<file path="src/rtl/operand_entry_pkg.sv">
// Shared types and default timing constants for the operand_entry capture stage.
package operand_entry_pkg;

    typedef enum logic {
        ST_WAIT_A = 1'b0,
        ST_WAIT_B = 1'b1
    } entry_state_t;

    // 20 ms debounce and 5 s idle limit at a 12 MHz clock
    localparam int DEBOUNCE_CYCLES_DEF = 240000;
    localparam int TIMEOUT_CYCLES_DEF  = 60000000;

endpackage

</file>
<file path="src/rtl/operand_entry_btn_debounce.sv">
// Push-button front end: 2-FF synchroniser, level debouncer and a one-cycle
// press_evt pulse on each debounced 1->0 (press) transition.
module btn_debounce
    import operand_entry_pkg::*;
#(
    parameter int DEBOUNCE_CYCLES = DEBOUNCE_CYCLES_DEF
) (
    input  logic clk,
    input  logic rst,
    input  logic button,
    output logic press_evt
);

    localparam int CNT_W = (DEBOUNCE_CYCLES > 2) ? $clog2(DEBOUNCE_CYCLES) : 1;
    localparam logic [CNT_W-1:0] CNT_LAST = CNT_W'(DEBOUNCE_CYCLES - 1);

    if (DEBOUNCE_CYCLES < 2) begin : g_bad_debounce
        $error("DEBOUNCE_CYCLES must be at least 2");
    end

    logic             sync_meta_r;
    logic             sync_r;
    logic             db_r;
    logic [CNT_W-1:0] cnt_r;
    logic             differ_s;
    logic             done_s;

    // Detect disagreement with the debounced level and the end of the stable run
    always_comb begin
        differ_s = sync_r ^ db_r;
        done_s   = differ_s && (cnt_r == CNT_LAST);
    end

    // Synchroniser, stability counter, debounced level and press pulse
    always_ff @(posedge clk) begin
        if (rst) begin
            sync_meta_r <= 1'b1;
            sync_r      <= 1'b1;
            db_r        <= 1'b1;
            cnt_r       <= '0;
            press_evt   <= 1'b0;
        end else begin
            sync_meta_r <= button;
            sync_r      <= sync_meta_r;
            press_evt   <= done_s && db_r;
            if (!differ_s) begin
                cnt_r <= '0;
            end else if (done_s) begin
                cnt_r <= '0;
                db_r  <= ~db_r;
            end else begin
                cnt_r <= cnt_r + CNT_W'(1);
            end
        end
    end

endmodule

</file>
<file path="src/rtl/operand_entry.sv">
// Operand capture for the switch adder: press 1 latches A, press 2 latches B.
// Optional WAIT_B idle timeout is enabled by defining OPERAND_ENTRY_TIMEOUT_EN.
module operand_entry
    import operand_entry_pkg::*;
#(
    parameter int DATA_W          = 4,
    parameter int DEBOUNCE_CYCLES = DEBOUNCE_CYCLES_DEF,
    parameter int TIMEOUT_CYCLES  = TIMEOUT_CYCLES_DEF
) (
    input  logic              clk,
    input  logic              rst,
    input  logic [DATA_W-1:0] num,
    input  logic              button,
    output logic [DATA_W-1:0] cur_num,
    output logic [DATA_W-1:0] add_num,
    output logic              entry_phase,
    output logic              load_pulse,
    output logic              sum_valid
);

    if (TIMEOUT_CYCLES < 2) begin : g_bad_timeout
        $error("TIMEOUT_CYCLES must be at least 2");
    end

    logic [DATA_W-1:0] num_meta_r;
    logic [DATA_W-1:0] num_sync_r;
    logic              press_evt_s;
    logic              to_hit_s;
    entry_state_t      state_r;
    entry_state_t      state_nxt_s;
    logic [DATA_W-1:0] cur_nxt_s;
    logic [DATA_W-1:0] add_nxt_s;
    logic              sum_valid_nxt_s;
    logic              load_nxt_s;

    btn_debounce #(
        .DEBOUNCE_CYCLES(DEBOUNCE_CYCLES)
    ) u_btn_debounce (
        .clk      (clk),
        .rst      (rst),
        .button   (button),
        .press_evt(press_evt_s)
    );

    // Switch bus synchroniser
    always_ff @(posedge clk) begin
        if (rst) begin
            num_meta_r <= '0;
            num_sync_r <= '0;
        end else begin
            num_meta_r <= num;
            num_sync_r <= num_meta_r;
        end
    end

`ifdef OPERAND_ENTRY_TIMEOUT_EN
    localparam int TO_W = $clog2(TIMEOUT_CYCLES);
    localparam logic [TO_W-1:0] TO_LAST = TO_W'(TIMEOUT_CYCLES - 1);

    logic [TO_W-1:0] to_cnt_r;

    always_comb begin
        to_hit_s = (state_r == ST_WAIT_B) && (to_cnt_r == TO_LAST);
    end

    // Idle counter runs only while staying in WAIT_B
    always_ff @(posedge clk) begin
        if (rst) begin
            to_cnt_r <= '0;
        end else if ((state_r != ST_WAIT_B) || (state_nxt_s != ST_WAIT_B)) begin
            to_cnt_r <= '0;
        end else begin
            to_cnt_r <= to_cnt_r + TO_W'(1);
        end
    end
`else
    always_comb begin
        to_hit_s = 1'b0;
    end
`endif

    // Sequencer next state and operand register updates; a press beats a timeout
    always_comb begin
        state_nxt_s     = state_r;
        cur_nxt_s       = cur_num;
        add_nxt_s       = add_num;
        sum_valid_nxt_s = sum_valid;
        load_nxt_s      = 1'b0;
        case (state_r)
            ST_WAIT_A: begin
                if (press_evt_s) begin
                    cur_nxt_s       = num_sync_r;
                    sum_valid_nxt_s = 1'b0;
                    load_nxt_s      = 1'b1;
                    state_nxt_s     = ST_WAIT_B;
                end else begin
                    state_nxt_s = ST_WAIT_A;
                end
            end
            ST_WAIT_B: begin
                if (press_evt_s) begin
                    add_nxt_s       = num_sync_r;
                    sum_valid_nxt_s = 1'b1;
                    load_nxt_s      = 1'b1;
                    state_nxt_s     = ST_WAIT_A;
                end else if (to_hit_s) begin
                    cur_nxt_s   = '0;
                    state_nxt_s = ST_WAIT_A;
                end else begin
                    state_nxt_s = ST_WAIT_B;
                end
            end
            default: begin
                state_nxt_s = ST_WAIT_A;
            end
        endcase
    end

    // Sequencer state and registered outputs
    always_ff @(posedge clk) begin
        if (rst) begin
            state_r    <= ST_WAIT_A;
            cur_num    <= '0;
            add_num    <= '0;
            sum_valid  <= 1'b0;
            load_pulse <= 1'b0;
        end else begin
            state_r    <= state_nxt_s;
            cur_num    <= cur_nxt_s;
            add_num    <= add_nxt_s;
            sum_valid  <= sum_valid_nxt_s;
            load_pulse <= load_nxt_s;
        end
    end

    assign entry_phase = (state_r == ST_WAIT_B);

endmodule

</file>
<file path="config.mk">
export PLATFORM = ihp-sg13g2
export DESIGN_NAME = operand_entry
export DESIGN_NICKNAME = d
export VERILOG_FILES = /design/src/rtl/operand_entry_pkg.sv /design/src/rtl/operand_entry_btn_debounce.sv /design/src/rtl/operand_entry.sv
export SDC_FILE = /design/constraint.sdc
export NUM_CORES = 1
export LEC_CHECK = 0
export BUFFER_PORTS_ARGS = -buffer_cell sg13g2_buf_2
export CAP_MARGIN = 20
export CORE_MARGIN = 20
export CORE_UTILIZATION = 25
export DETAILED_ROUTE_END_ITERATION = 10
export GPL_TIMING_DRIVEN = 1
export PLACE_DENSITY = 0.41
export SYNTH_ARGS = -nofsm -noshare
export SYNTH_HDL_FRONTEND = slang
export SYNTH_SLANG_ARGS = --single-unit
</file>
<file path="constraint.sdc">
create_clock -name clk -period 1.7 [get_ports clk]
set_input_delay 0.085 -clock clk [delete_from_list [all_inputs] [get_ports clk]]
set_output_delay 0.085 -clock clk [all_outputs]
set_load 0.01 [all_outputs]
</file>
* After elaboration in Yosys (flattened, before gate mapping)
Index checks and enable logic that the tools add are counted.
Operators by class: multiplexer cells 8, reductions and logical operators 7, add/sub/neg operators 1, eq/ne operators 3, bitwise gates (word level) 4
Operator list (count):
- 18-bit by 1-bit adder with 18-bit output (second input constant) | 1
- 18-bit equality test (second input constant) | 1
- 4-bit two-way mux | 2
- 2-bit AND reduction | 4
- 1-bit two-way mux | 4
- 2-bit by 1-bit inequality test with 1-bit output (second input constant) | 2
- 1-bit case mux with 2 select lines | 2
- 1-bit inverter | 3
- 3-bit OR reduction | 1
- 1-bit logical AND | 2
- 1-bit XOR | 1
Storage, ports and cells: input port bits 7, bits in registers 41, word-level logic and storage cells 35, output and inout port bits 11

* Longest topological paths before layout
Gate-level depths: netlist of run 1.
depth after elaboration 3, mapped depth 5, depth with buffers taken out 4

* Cells and area by module
From an unflattened synthesis of run 1, not the netlist that was laid out.
Second synthesis, totals: cells, all modules 178, area, all modules 3483.6 µm²
By module, submodules not included:
- btn_debounce | instances 1, sequential area each 1077.8 µm², cells each 121, area an instance 2119.2 µm²
- operand_entry | instances 1, sequential area each 930.8 µm², cells each 57, area an instance 1364.4 µm²

* Worst setup path before layout of run 1
No wires, ideal clock.
path kind reg2reg, start register u_btn_debounce.cnt_r[0], end register u_btn_debounce.cnt_r[17], clock period less this slack 1.197 ns, buffers on the path 1, arrival time 1.058 ns, setup time 0.138 ns, slack 0.503 ns, stages on the path, launching flop included 6, data required time 1.562 ns, cell sequence dfrbpq_1 > nand4_1 > buf_1 > nor4_1 > mux2_1 > nor4_1
Between the ends: word-level cells in the longest chain between the ends 3, elaborated cells between the ends (all ways) 4, those cells by class add/sub: 1; eq/ne: 1; reduce/logical: 2
RTL lines:
- from (decl) | RTL line operand_entry_btn_debounce.sv:24 | logic [CNT_W-1:0] cnt_r;
- from (signal assigned) | RTL line operand_entry_btn_debounce.sv:52 | cnt_r <= cnt_r + CNT_W'(1);
- parallel branches: the longest is 3 deep, another holds 18-bit by 1-bit adder with 18-bit output
Several ways; the timed one is not identified. A chain may end at the register's enable or synchronous reset.

* Final worst setup path of run 1
Same ends and word-level chain as after synthesis.

==> qor.txt, run 1 <==
clk buf depth -> 2
ANT nets after route -> 0
CP startpoint kind -> flop
share of post-route cells with drive strength above 1 -> 11.2%
crit path DAT -> 1490 ps
Pwr Total -> 1.78 mW
Switch Pwr -> 0.252 mW
flip-flop and latch count after synthesis -> 41
CTS tree -> built
final hold slack -> 16.6 ps
Comb pwr share -> 2.0%
wl on Metal2 -> 2570 um
Mapped Area -> 3260 um2
switching share of total power -> 14.2%
Vias/cell -> 5.10
first-pass GRT wire length -> 8220 um
Setup violations, final -> 0
clock buffer count from CTS -> 9
worst r2r path cells -> 4
Metal3 WL -> 2400 um
Tcrit/Tclk final -> 82.2%
Starting Density -> 26.1%
routed wire length -> 4980 um
Buffers on Ports -> 17
clk_skew -> 3.04 ps
most common cell in the netlist -> dfrbpq_1
vias in the first global route -> 1405
Core Box Area -> 12500 um2
clock latency on the worst-skew pair -> 230 ps
multiplexer share of the synthesized area -> 1.17%
share of the synthesized area in the top cell type -> 61.6%
Global Route Usage Sum -> 3.14%
post-layout net count -> 251
Worst Path Required -> 1790 ps
post-synthesis simple-gate area fraction -> 23.8%
RSZ-0062 raised after global routing -> no
Resized cells post-CTS -> 0
pin count of the biggest net entering global routing -> 9
DP Cell Count -> 229
clock power share -> 24.5%
XOR/XNOR Fraction of Synth Area -> 7.57%
Peak VDD IR -> 2.18 mV
power per cell area -> 451 nW/um2
initial DRC count -> 35
I/O Pins -> 18
cell-internal power -> 1.53 mW
max-cap check violation count -> 0
ANT cells -> 0
sequential area share after synthesis -> 61.6%
leading area contributor after synthesis -> dfrbpq_1
setup_tns -> 0 ps
nature of the critical path endpoint -> flop
Area growth, synth to finish -> 21.0%
Cell variety after synth -> 22
CP Class -> reg2reg
leakage power -> 541 nW
Synth Area per Inst -> 19.3 um2
Root Buffer -> buf_4
postcts setup bufs -> 0
vias -> 1270
Synth Flop Type -> dfrbpq_1
number of cell rows -> 29
Seq pwr share -> 73.5%
DP Worst Slack -> 316 ps
Fmax achieved -> 716 MHz
slew at the pin closest to its max-slew limit -> 337 ps
Metal4 wire length -> 14 um
fin. max-slew vios -> 0
die area -> 23800 um2
Worst-path clk slew -> 50 ps
Final Wtd Congestion -> 0.465
Syn. warnings -> 1
Mapped Cells -> 169
complex-gate fraction of the synthesized area -> 2.78%
Rel. slew slack -> 86.5%
DRC -> 0
# clock sinks -> 41
die height -> 154 um
dominant cells by area after synthesis -> dfrbpq_1, xnor2_1, nor3_1
initial antenna violation count -> 0
Detail Placement HPWL -> 3570 um
worst-path fanout max -> 7
n_taps -> 0
Worst Slack Setup Final -> 303 ps
post-DR wirelength/cell -> 20.0 um
Hold Crit Depth -> 2
final number of hold-violating endpoints -> 0
hold_buf cts -> 4
type of the worst min-delay path -> in2reg
outcome -> complete, no violations
max-fanout violation count -> 0
remaining global-route overflow -> 0
post-route insts no fill -> 249
Detailed Routing Iterations Pass 1 -> 4
Die W -> 154 um
Tmin final -> 1400 ps
H-tree Lvls -> 3
list of most frequent post-synthesis cells -> dfrbpq_1, nor3_1, nand2_1, xnor2_1
main combinational cell family by area after synthesis -> simple AND/OR/NAND/NOR gates
## placed cells by master, fill, tap and decap left out, types with 6 or more instances in the layout
cell type,Yosys,layout
nor3_1,19,19
nand4_1,6,6
nor2b_1,10,10
nand3_1,8,8
nor2_1,6,6
buf_2,0,17
a21oi_1,10,10
nand2_1,17,17
inv_1,5,12
buf_4,0,9
xnor2_1,12,12
buf_1,6,10
dfrbpq_1,41,41
tiehi,1,41
nor4_1,7,7
## layout make-up
type,instances,area (um2)
Clock buffer,9,131
Clock inverter,7,38.1
Fill cell,842,8530
Inverter,5,27.2
Multi-Input combinational cell,115,1150
Sequential cell,41,2010
Tie cell,41,298
Timing Repair Buffer,31,292
## stage by stage
stage	area [um2]	util, %
2_1_floorplan	3550	-
3_3_place_gp	3710	29.8
3_5_place_dp	3710	29.8
4_1_cts	3940	31.6
5_1_grt	3940	31.6
6_report	3940	31.6
## critical path, cell delays in order, from the launching register on
cell      delay (ps)
dfrbpq_1         240
nand4_1          330
nor4_1           340
mux2_1           230
nor4_1           110
## final timing paths
| check | from | end | slack [ps] |
|---|---|---|---|
| hold / removal | button | u_btn_debounce.sync_meta_r | 20 |
| setup reg to reg | u_btn_debounce.cnt_r[0] | u_btn_debounce.cnt_r[17] | 300 |
| hold reg to reg | num_meta_r[1] | num_sync_r[1] | 260 |
| setup / recovery | u_btn_debounce.cnt_r[0] | u_btn_debounce.cnt_r[17] | 300 |
## routing by layer
metal | vias up | track usage, % | share of wire, %
Metal1 | 718 | - | -
Metal2 | 543 | 7.41 | 52
Metal3 | 9 | 5.38 | 48
Metal4 | 0 | 0 | 0.28
Metal5 | - | 0 | 0
## registers in the layout, indices dropped and copies added, names as in the netlist, 4 cells and up
register	cells
num_sync_r	4
cur_num	4
num_meta_r	4
u_btn_debounce.cnt_r	18
add_num	4
## power by group through the flow
stage                     sequential (mW)  clock (mW)  combinational [mW]
after global placement               1.32           0              0.0300
after floorplan                      1.32           0              0.0208
after CTS                            1.31       0.461              0.0356
final                                1.31       0.437              0.0358
after global routing                 1.31       0.500              0.0416
after detailed placement             1.32           0              0.0297
## cell families after synthesis
group	Yosys count
xor+xnor	17
flops	41
buf+inv	12
mux	2
compound gates	10
simple gates	86
other cells	1
Note: power is estimated with default switching activity, not from simulation.
==> inputs of run 2 (changes only) <==
- ABC_AREA: default -> 1
- clock period: 1.7 -> 1.3 ns (I/O delays scaled with it)
==> run 2 against run 1 <==
- the flow now finishes with violations (negative setup slack)
- sequential share of layout area about the same
- combinational power grew 44%
- synthesized area fell by 5.2%
- routed wire length fell by 12%
- critical endpoint is now u_btn_debounce.cnt_r[16]
- first-iteration DRC count shrank 29%
- highest routed layer is now Metal3
==> qor.txt, run 2 <==
list of most frequent post-synthesis cells -> dfrbpq_1, inv_1, nor2_1, nor3_1
ANT nets after route -> 0 (unchanged)
number of cell rows -> 28 (-3.4%)
CP Class -> reg2reg
Synth Area per Inst -> 17.8 um2 (-8.0%)
failing checks -> negative setup slack
Worst Slack Setup Final -> -60.7 ps (-363 ps)
initial antenna violation count -> 0 (unchanged)
die height -> 151 um (-2.0%)
Cell variety after synth -> 20 (-9.1%)
leakage power -> 496 nW (-8.4%)
CTS tree -> built
share of post-route cells with drive strength above 1 -> 16.3% (+5.1 points)
die area -> 22900 um2 (-3.9%)
Synth Flop Type -> dfrbpq_1
Tmin final -> 1360 ps (-36.5 ps)
H-tree Lvls -> 3 (unchanged)
Mapped Cells -> 174 (+3.0%)
CP startpoint kind -> flop
CP cell instances -> nand2_2, nor3_2, nand4_1, nor3_2, nand3_1, nor3_2, nand3_1, buf_1, nor2_2, nor2_1, nor2_2
number of buffers and inverters on the critical path -> 1 (+1)
Fmax achieved -> 735 MHz (+2.7%)
most common cell in the netlist -> dfrbpq_1
Critical Path Most Common Cell -> nor3_2
dominant cells by area after synthesis -> dfrbpq_1, nor3_1, nor2_1
RSZ-0062 raised after global routing -> yes
slew at the pin closest to its max-slew limit -> 174 ps (-163 ps)
Global Route Usage Sum -> 2.95% (-0.19 points)
I/O Pins -> 18 (unchanged)
Vias/cell -> 4.50 (-12%)
DRC -> 0 (unchanged)
Root Buffer -> buf_4
most frequent cells in the layout -> tiehi, dfrbpq_1, inv_1
Pwr Total -> 2.32 mW (+31%)
routed wire length -> 4360 um (-12%)
worst r2r dst -> u_btn_debounce.cnt_r[16]
Starting Density -> 26.3% (+0.18 points)
Worst Path Required -> 1410 ps (-380 ps)
Peak VDD IR -> 5.61 mV (+160%)
clock buffer count from CTS -> 9 (unchanged)
max-fanout violation count -> 0 (unchanged)
type of the worst min-delay path -> in2reg
post-layout net count -> 272 (+8.4%)
pin count of the biggest net entering global routing -> 9 (unchanged)
Reg with most FFs -> u_btn_debounce.cnt_r
clk_skew -> 5.36 ps (+2.32 ps)
Area growth, synth to finish -> 27.9%
post-DR wirelength/cell -> 16.2 um (-19%)
ANT cells -> 0 (unchanged)
initial DRC count -> 25 (-29%)
fin. max-slew vios -> 0 (unchanged)
sequential area share after synthesis -> 65.0% (+3.4 points)
setup_tns -> -142 ps (-142 ps)
leading area contributor after synthesis -> dfrbpq_1
Detail Placement HPWL -> 3290 um (-7.8%)
Worst R2R Start -> u_btn_debounce.cnt_r[0]
Setup violations, final -> 3 (+3)
Syn. warnings -> 1 (unchanged)
n_taps -> 0 (unchanged)
Core Box Area -> 11700 um2 (-5.9%)
final number of hold-violating endpoints -> 0 (unchanged)
post-route insts no fill -> 270 (+8.4%)
Mapped Area -> 3090 um2 (-5.2%)
FILL cells -> 784 (-6.9%)
clk buf depth -> 2 (unchanged)
Die W -> 151 um (-2.0%)
crit path DAT -> 1470 ps (-20 ps)
first-pass GRT wire length -> 7250 um (-12%)
share of the synthesized area in the top cell type -> 65.0% (+3.4 points)
clock latency on the worst-skew pair -> 230 ps (about the same)
CP top delay family -> simple AND/OR/NAND/NOR gates
vias in the first global route -> 1320 (-6.0%)
power per cell area -> 588 nW/um2 (+30%)
crit path max-delay cell type -> dfrbpq_2
Worst-path clk slew -> 40 ps (about the same)
worst-path fanout max -> 3 (-4)
Detailed Routing Iterations Pass 1 -> 4 (unchanged)
Rel. slew slack -> 93.1% (+6.5 points)
Buffers on Ports -> 17 (unchanged)
vias -> 1215 (-4.3%)
DP Cell Count -> 246 (+7.4%)
worst r2r path cells -> 11 (+7)
max reg flops -> 18 (unchanged)
Hold Crit Depth -> 2 (unchanged)
# clock sinks -> 41 (unchanged)
outcome -> complete, but fails checks
Final Wtd Congestion -> 0.469 (+0.86%)
max-cap check violation count -> 0 (unchanged)
Hold Path Sink -> load_pulse
flip-flop and latch count after synthesis -> 41 (unchanged)
worst hold start -> rst
Tcrit/Tclk final -> 105% (+22 points)
remaining global-route overflow -> 0 (unchanged)
r2r setup slk -> -60 ps (-360 ps)
max incr delay on CP -> 190 ps (-150 ps)
leading cell type in the layout, fill and taps excluded -> tiehi
nature of the critical path endpoint -> flop
## run 2: final cells by class
class | count | area, um2 | area share (%)
inverter | 29 | 160 | 4.04
sequential | 41 | 2010 | 51.0
clock inverter | 7 | 38.1 | 0.964
timing repair buffer | 43 | 396 | 10.0
tie | 41 | 298 | 7.53
multi-input combinational | 100 | 916 | 23.2
clock buffer | 9 | 131 | 3.31
## run 2: cells by family (layout without fill, tap and decap cells)
| logic type | Yosys count | after routing | synth area share (%) |
|---|---|---|---|
| other | 1 | 41 | 0.235 |
| buffers and inverters | 32 | 88 | 5.81 |
| XOR/XNOR | 1 | 1 | 0.470 |
| AND/OR/NAND/NOR | 83 | 83 | 23.8 |
| AO/OA/AOI/OAI | 16 | 16 | 4.70 |
| flip-flops | 41 | 41 | 65.0 |
## run 2: how the worst max path moves through the flow
| stage | start | end | slack, ps | cells after the start |
|---|---|---|---|---|
| finish | u_btn_debounce.cnt_r[0] | u_btn_debounce.cnt_r[16] | -60 | 11 |
| CTS | u_btn_debounce.cnt_r[0] | u_btn_debounce.cnt_r[17] | -70 | 10 |
| floorplan | u_btn_debounce.cnt_r[0] | u_btn_debounce.cnt_r[16] | -40 | 10 |
| global placement | u_btn_debounce.cnt_r[0] | u_btn_debounce.cnt_r[17] | -40 | 10 |
| global route | u_btn_debounce.cnt_r[0] | u_btn_debounce.cnt_r[16] | -210 | 11 |
| detailed placement | u_btn_debounce.cnt_r[2] | u_btn_debounce.cnt_r[17] | -60 | 10 |
## run 2: per-stage QoR
stage          setup slack (ps)  util, %  instance area, um2  hold WS, ps
3_5_place_dp              -57.8     31.1                3650          220
3_3_place_gp              -41.1     31.1                3650          220
6_report                  -60.7     33.7                3950         15.0
5_1_grt                    -210     33.7                3950         7.57
4_1_cts                   -66.9     33.4                3920         9.41
2_1_floorplan             -39.1        -                3380          124
## run 2: layer usage
metal   up-vias  part of all wire [%]  wire length [um]  global-route usage, %
Metal5        -                     0                 0                      0
Metal4        0                     0                 0                      0
Metal3        0                    45              1960                   4.99
Metal2      474                    55              2400                   7.01
Metal1      741                     -                 -                      -
## run 2: what timing repair did
action                     in CTS  in global routing
setup endpoints to repair       4                 18
hold endpoints to repair        5                  0
setup buffers                   2                  1
hold buffers                    5                  0
gates resized for setup         1                  7
## run 2: power by group
part | switching, mW | internal, mW
registers | 0.00203 | 1.71
logic | 0.0289 | 0.0225
clock network | 0.293 | 0.270
==> inputs of run 3 (changes only) <==
- PLACE_DENSITY: 0.41 -> 0.45
- clock period: 1.3 -> 1.5 ns (I/O delays scaled with it)
==> run 3 against run 2 <==
- the run now ends clean
- global-route usage about the same
- utilization decreased by 0.63 points
- via count fell by 2.6%
- largest cell class unchanged
==> qor.txt, run 3 (synthesis gave the netlist of run 2 again) <==
remaining global-route overflow -> 0 (unchanged)
Setup violations, final -> 0 (-3)
GR peak layer -> Metal2
final number of hold-violating endpoints -> 0 (unchanged)
Switch Pwr -> 0.287 mW (-11%)
leakage power -> 495 nW (-0.24%)
n_taps -> 0 (unchanged)
Core Box Area -> 11700 um2 (unchanged)
Detail Placement HPWL -> 3220 um (-2.0%)
Metal4 usage -> 0% (unchanged)
Peak VDD IR -> 2.29 mV (-59%)
Worst Slack Setup Final -> 39.3 ps (+100 ps)
DP Worst Slack -> 27.7 ps (+85.5 ps)
Global Route Metal2 Usage -> 7.38% (+0.37 points)
Vias/cell -> 4.50 (about the same)
Buffers on Ports -> 17 (unchanged)
H-tree Lvls -> 3 (unchanged)
RSZ-0062 raised after global routing -> yes
DRC -> 0 (unchanged)
Fmax achieved -> 685 MHz (-6.8%)
Pwr Total -> 2.02 mW (-13%)
power per cell area -> 521 nW/um2 (-11%)
Worst Path Required -> 1620 ps (+210 ps)
Tmin final -> 1460 ps (+100 ps)
number of cell rows -> 28 (unchanged)
Worst-path clk slew -> 50 ps (about the same)
Die W -> 151 um (unchanged)
clock buffer count from CTS -> 9 (unchanged)
initial DRC count -> 64 (+160%)
clk_skew -> 7.30 ps (+1.93 ps)
pin count of the biggest net entering global routing -> 9 (unchanged)
ANT cells -> 0 (unchanged)
most frequent cells in the layout -> tiehi, dfrbpq_1, inv_1
vias in the first global route -> 1237 (-6.3%)
die area -> 22900 um2 (unchanged)
clock latency on the worst-skew pair -> 230 ps (about the same)
nature of the critical path endpoint -> flop
max-cap check violation count -> 0 (unchanged)
final hold slack -> 31.5 ps (+16.6 ps)
post-DR wirelength/cell -> 16.9 um (+4.3%)
die height -> 151 um (unchanged)
outcome -> complete, no violations
first-pass GRT wire length -> 7040 um (-2.9%)
switching share of total power -> 14.2% (+0.30 points)
max reg flops -> 18 (unchanged)
routed wire length -> 4430 um (+1.6%)
vias -> 1184 (-2.6%)
Comb pwr share -> 2.2% (about the same)
crit path DAT -> 1580 ps (+110 ps)
fin. max-slew vios -> 0 (unchanged)
FILL cells -> 815 (+4.0%)
clk buf depth -> 2 (unchanged)
clock power share -> 24.5% (+0.3 points)
leading cell type in the layout, fill and taps excluded -> tiehi
Root Buffer -> buf_4
worst-path fanout max -> 3 (unchanged)
Final Wtd Congestion -> 0.474 (+1.1%)
# clock sinks -> 41 (unchanged)
CP Class -> reg2reg
CTS tree -> built
cell-internal power -> 1.73 mW (-13%)
post-layout net count -> 265 (-2.6%)
Rel. slew slack -> 92.3% (-0.75 points)
Detailed Routing Iterations Pass 1 -> 3 (-1)
area occupied by multi-input gates -> 898 um2 (-2.0%)
Core Util, Final -> 33.0% (-0.63 points)
max-fanout violation count -> 0 (unchanged)
Seq pwr share -> 73.3% (-0.2 points)
Reg with most FFs -> u_btn_debounce.cnt_r
Tcrit/Tclk final -> 97.4% (-7.3 points)
CP startpoint kind -> flop
slew at the pin closest to its max-slew limit -> 193 ps (+18.7 ps)
share of post-route cells with drive strength above 1 -> 14.4% (-1.8 points)
Global Route Usage Sum -> 2.90% (-0.045 points)
ANT nets after route -> 0 (unchanged)
initial antenna violation count -> 0 (unchanged)
Metal3 Use GR -> 4.55% (-0.44 points)
Starting Density -> 26.3% (unchanged)
type of the worst min-delay path -> in2reg
Area growth, synth to finish -> 25.5%
total area of sequential cells -> 2010 um2 (about the same)
I/O Pins -> 18 (unchanged)
-- run 3: power by group through the flow --
stage          registers (mW)  logic (mW)  clock network [mW]
4_1_cts                  1.48      0.0438               0.525
2_1_floorplan            1.50      0.0249                   0
3_5_place_dp             1.50      0.0358                   0
5_1_grt                  1.48      0.0508               0.563
3_3_place_gp             1.50      0.0359                   0
6_report                 1.48      0.0440               0.496
-- run 3: final cells by class --
type	instances	share of cell area [%]
tie	41	7.67
sequential	41	51.9
inverter	29	4.07
clock buffer	9	3.37
multi-input combinational	100	23.2
clock inverter	7	0.983
timing repair buffer	36	8.84
-- run 3: repair_timing --
action / in CTS / in global routing
hold buffers: 5 / 0
setup endpoints to repair: 0 / 4
setup buffers: 0 / 5
gates resized for setup: 0 / 4
hold endpoints to repair: 5 / 0
-- run 3: metal layers --
metal / share of wire [%] / wire length (um)
Metal2: 57 / 2540
Metal3: 43 / 1890
Metal4: 0 / 0
Metal5: 0 / 0
-- run 3: final timing paths --
check                                                start                  endpoint  slack, ps  depth (start not counted)
worst min register to register  u_btn_debounce.sync_meta_r     u_btn_debounce.sync_r        260                          1
worst min-delay path                                   rst               entry_phase         30                          2
worst max register to register     u_btn_debounce.cnt_r[0]  u_btn_debounce.cnt_r[17]         40                         11
worst max-delay path               u_btn_debounce.cnt_r[0]  u_btn_debounce.cnt_r[17]         40                         11
-- run 3: critical path: stages (launching register included) --
cell and delay [ps]:
dfrbpq_2 200, nand2_2 70, nor3_2 80, nand4_1 100, buf_2 110, nor3_2 100, nand3_1 140, nor3_2 140
nand3_1 170, nor3_1 130, nor2b_1 60, nor2_2 40
-- run 3: per-stage QoR --
stage / TNS [ps] / cells / area, um2
3_3_place_gp: 0 / 237 / 3580
6_report: 0 / 263 / 3880
5_1_grt: -317 / 263 / 3880
3_5_place_dp: 0 / 237 / 3580
4_1_cts: 0 / 258 / 3830
2_1_floorplan: 0 / 214 / 3380
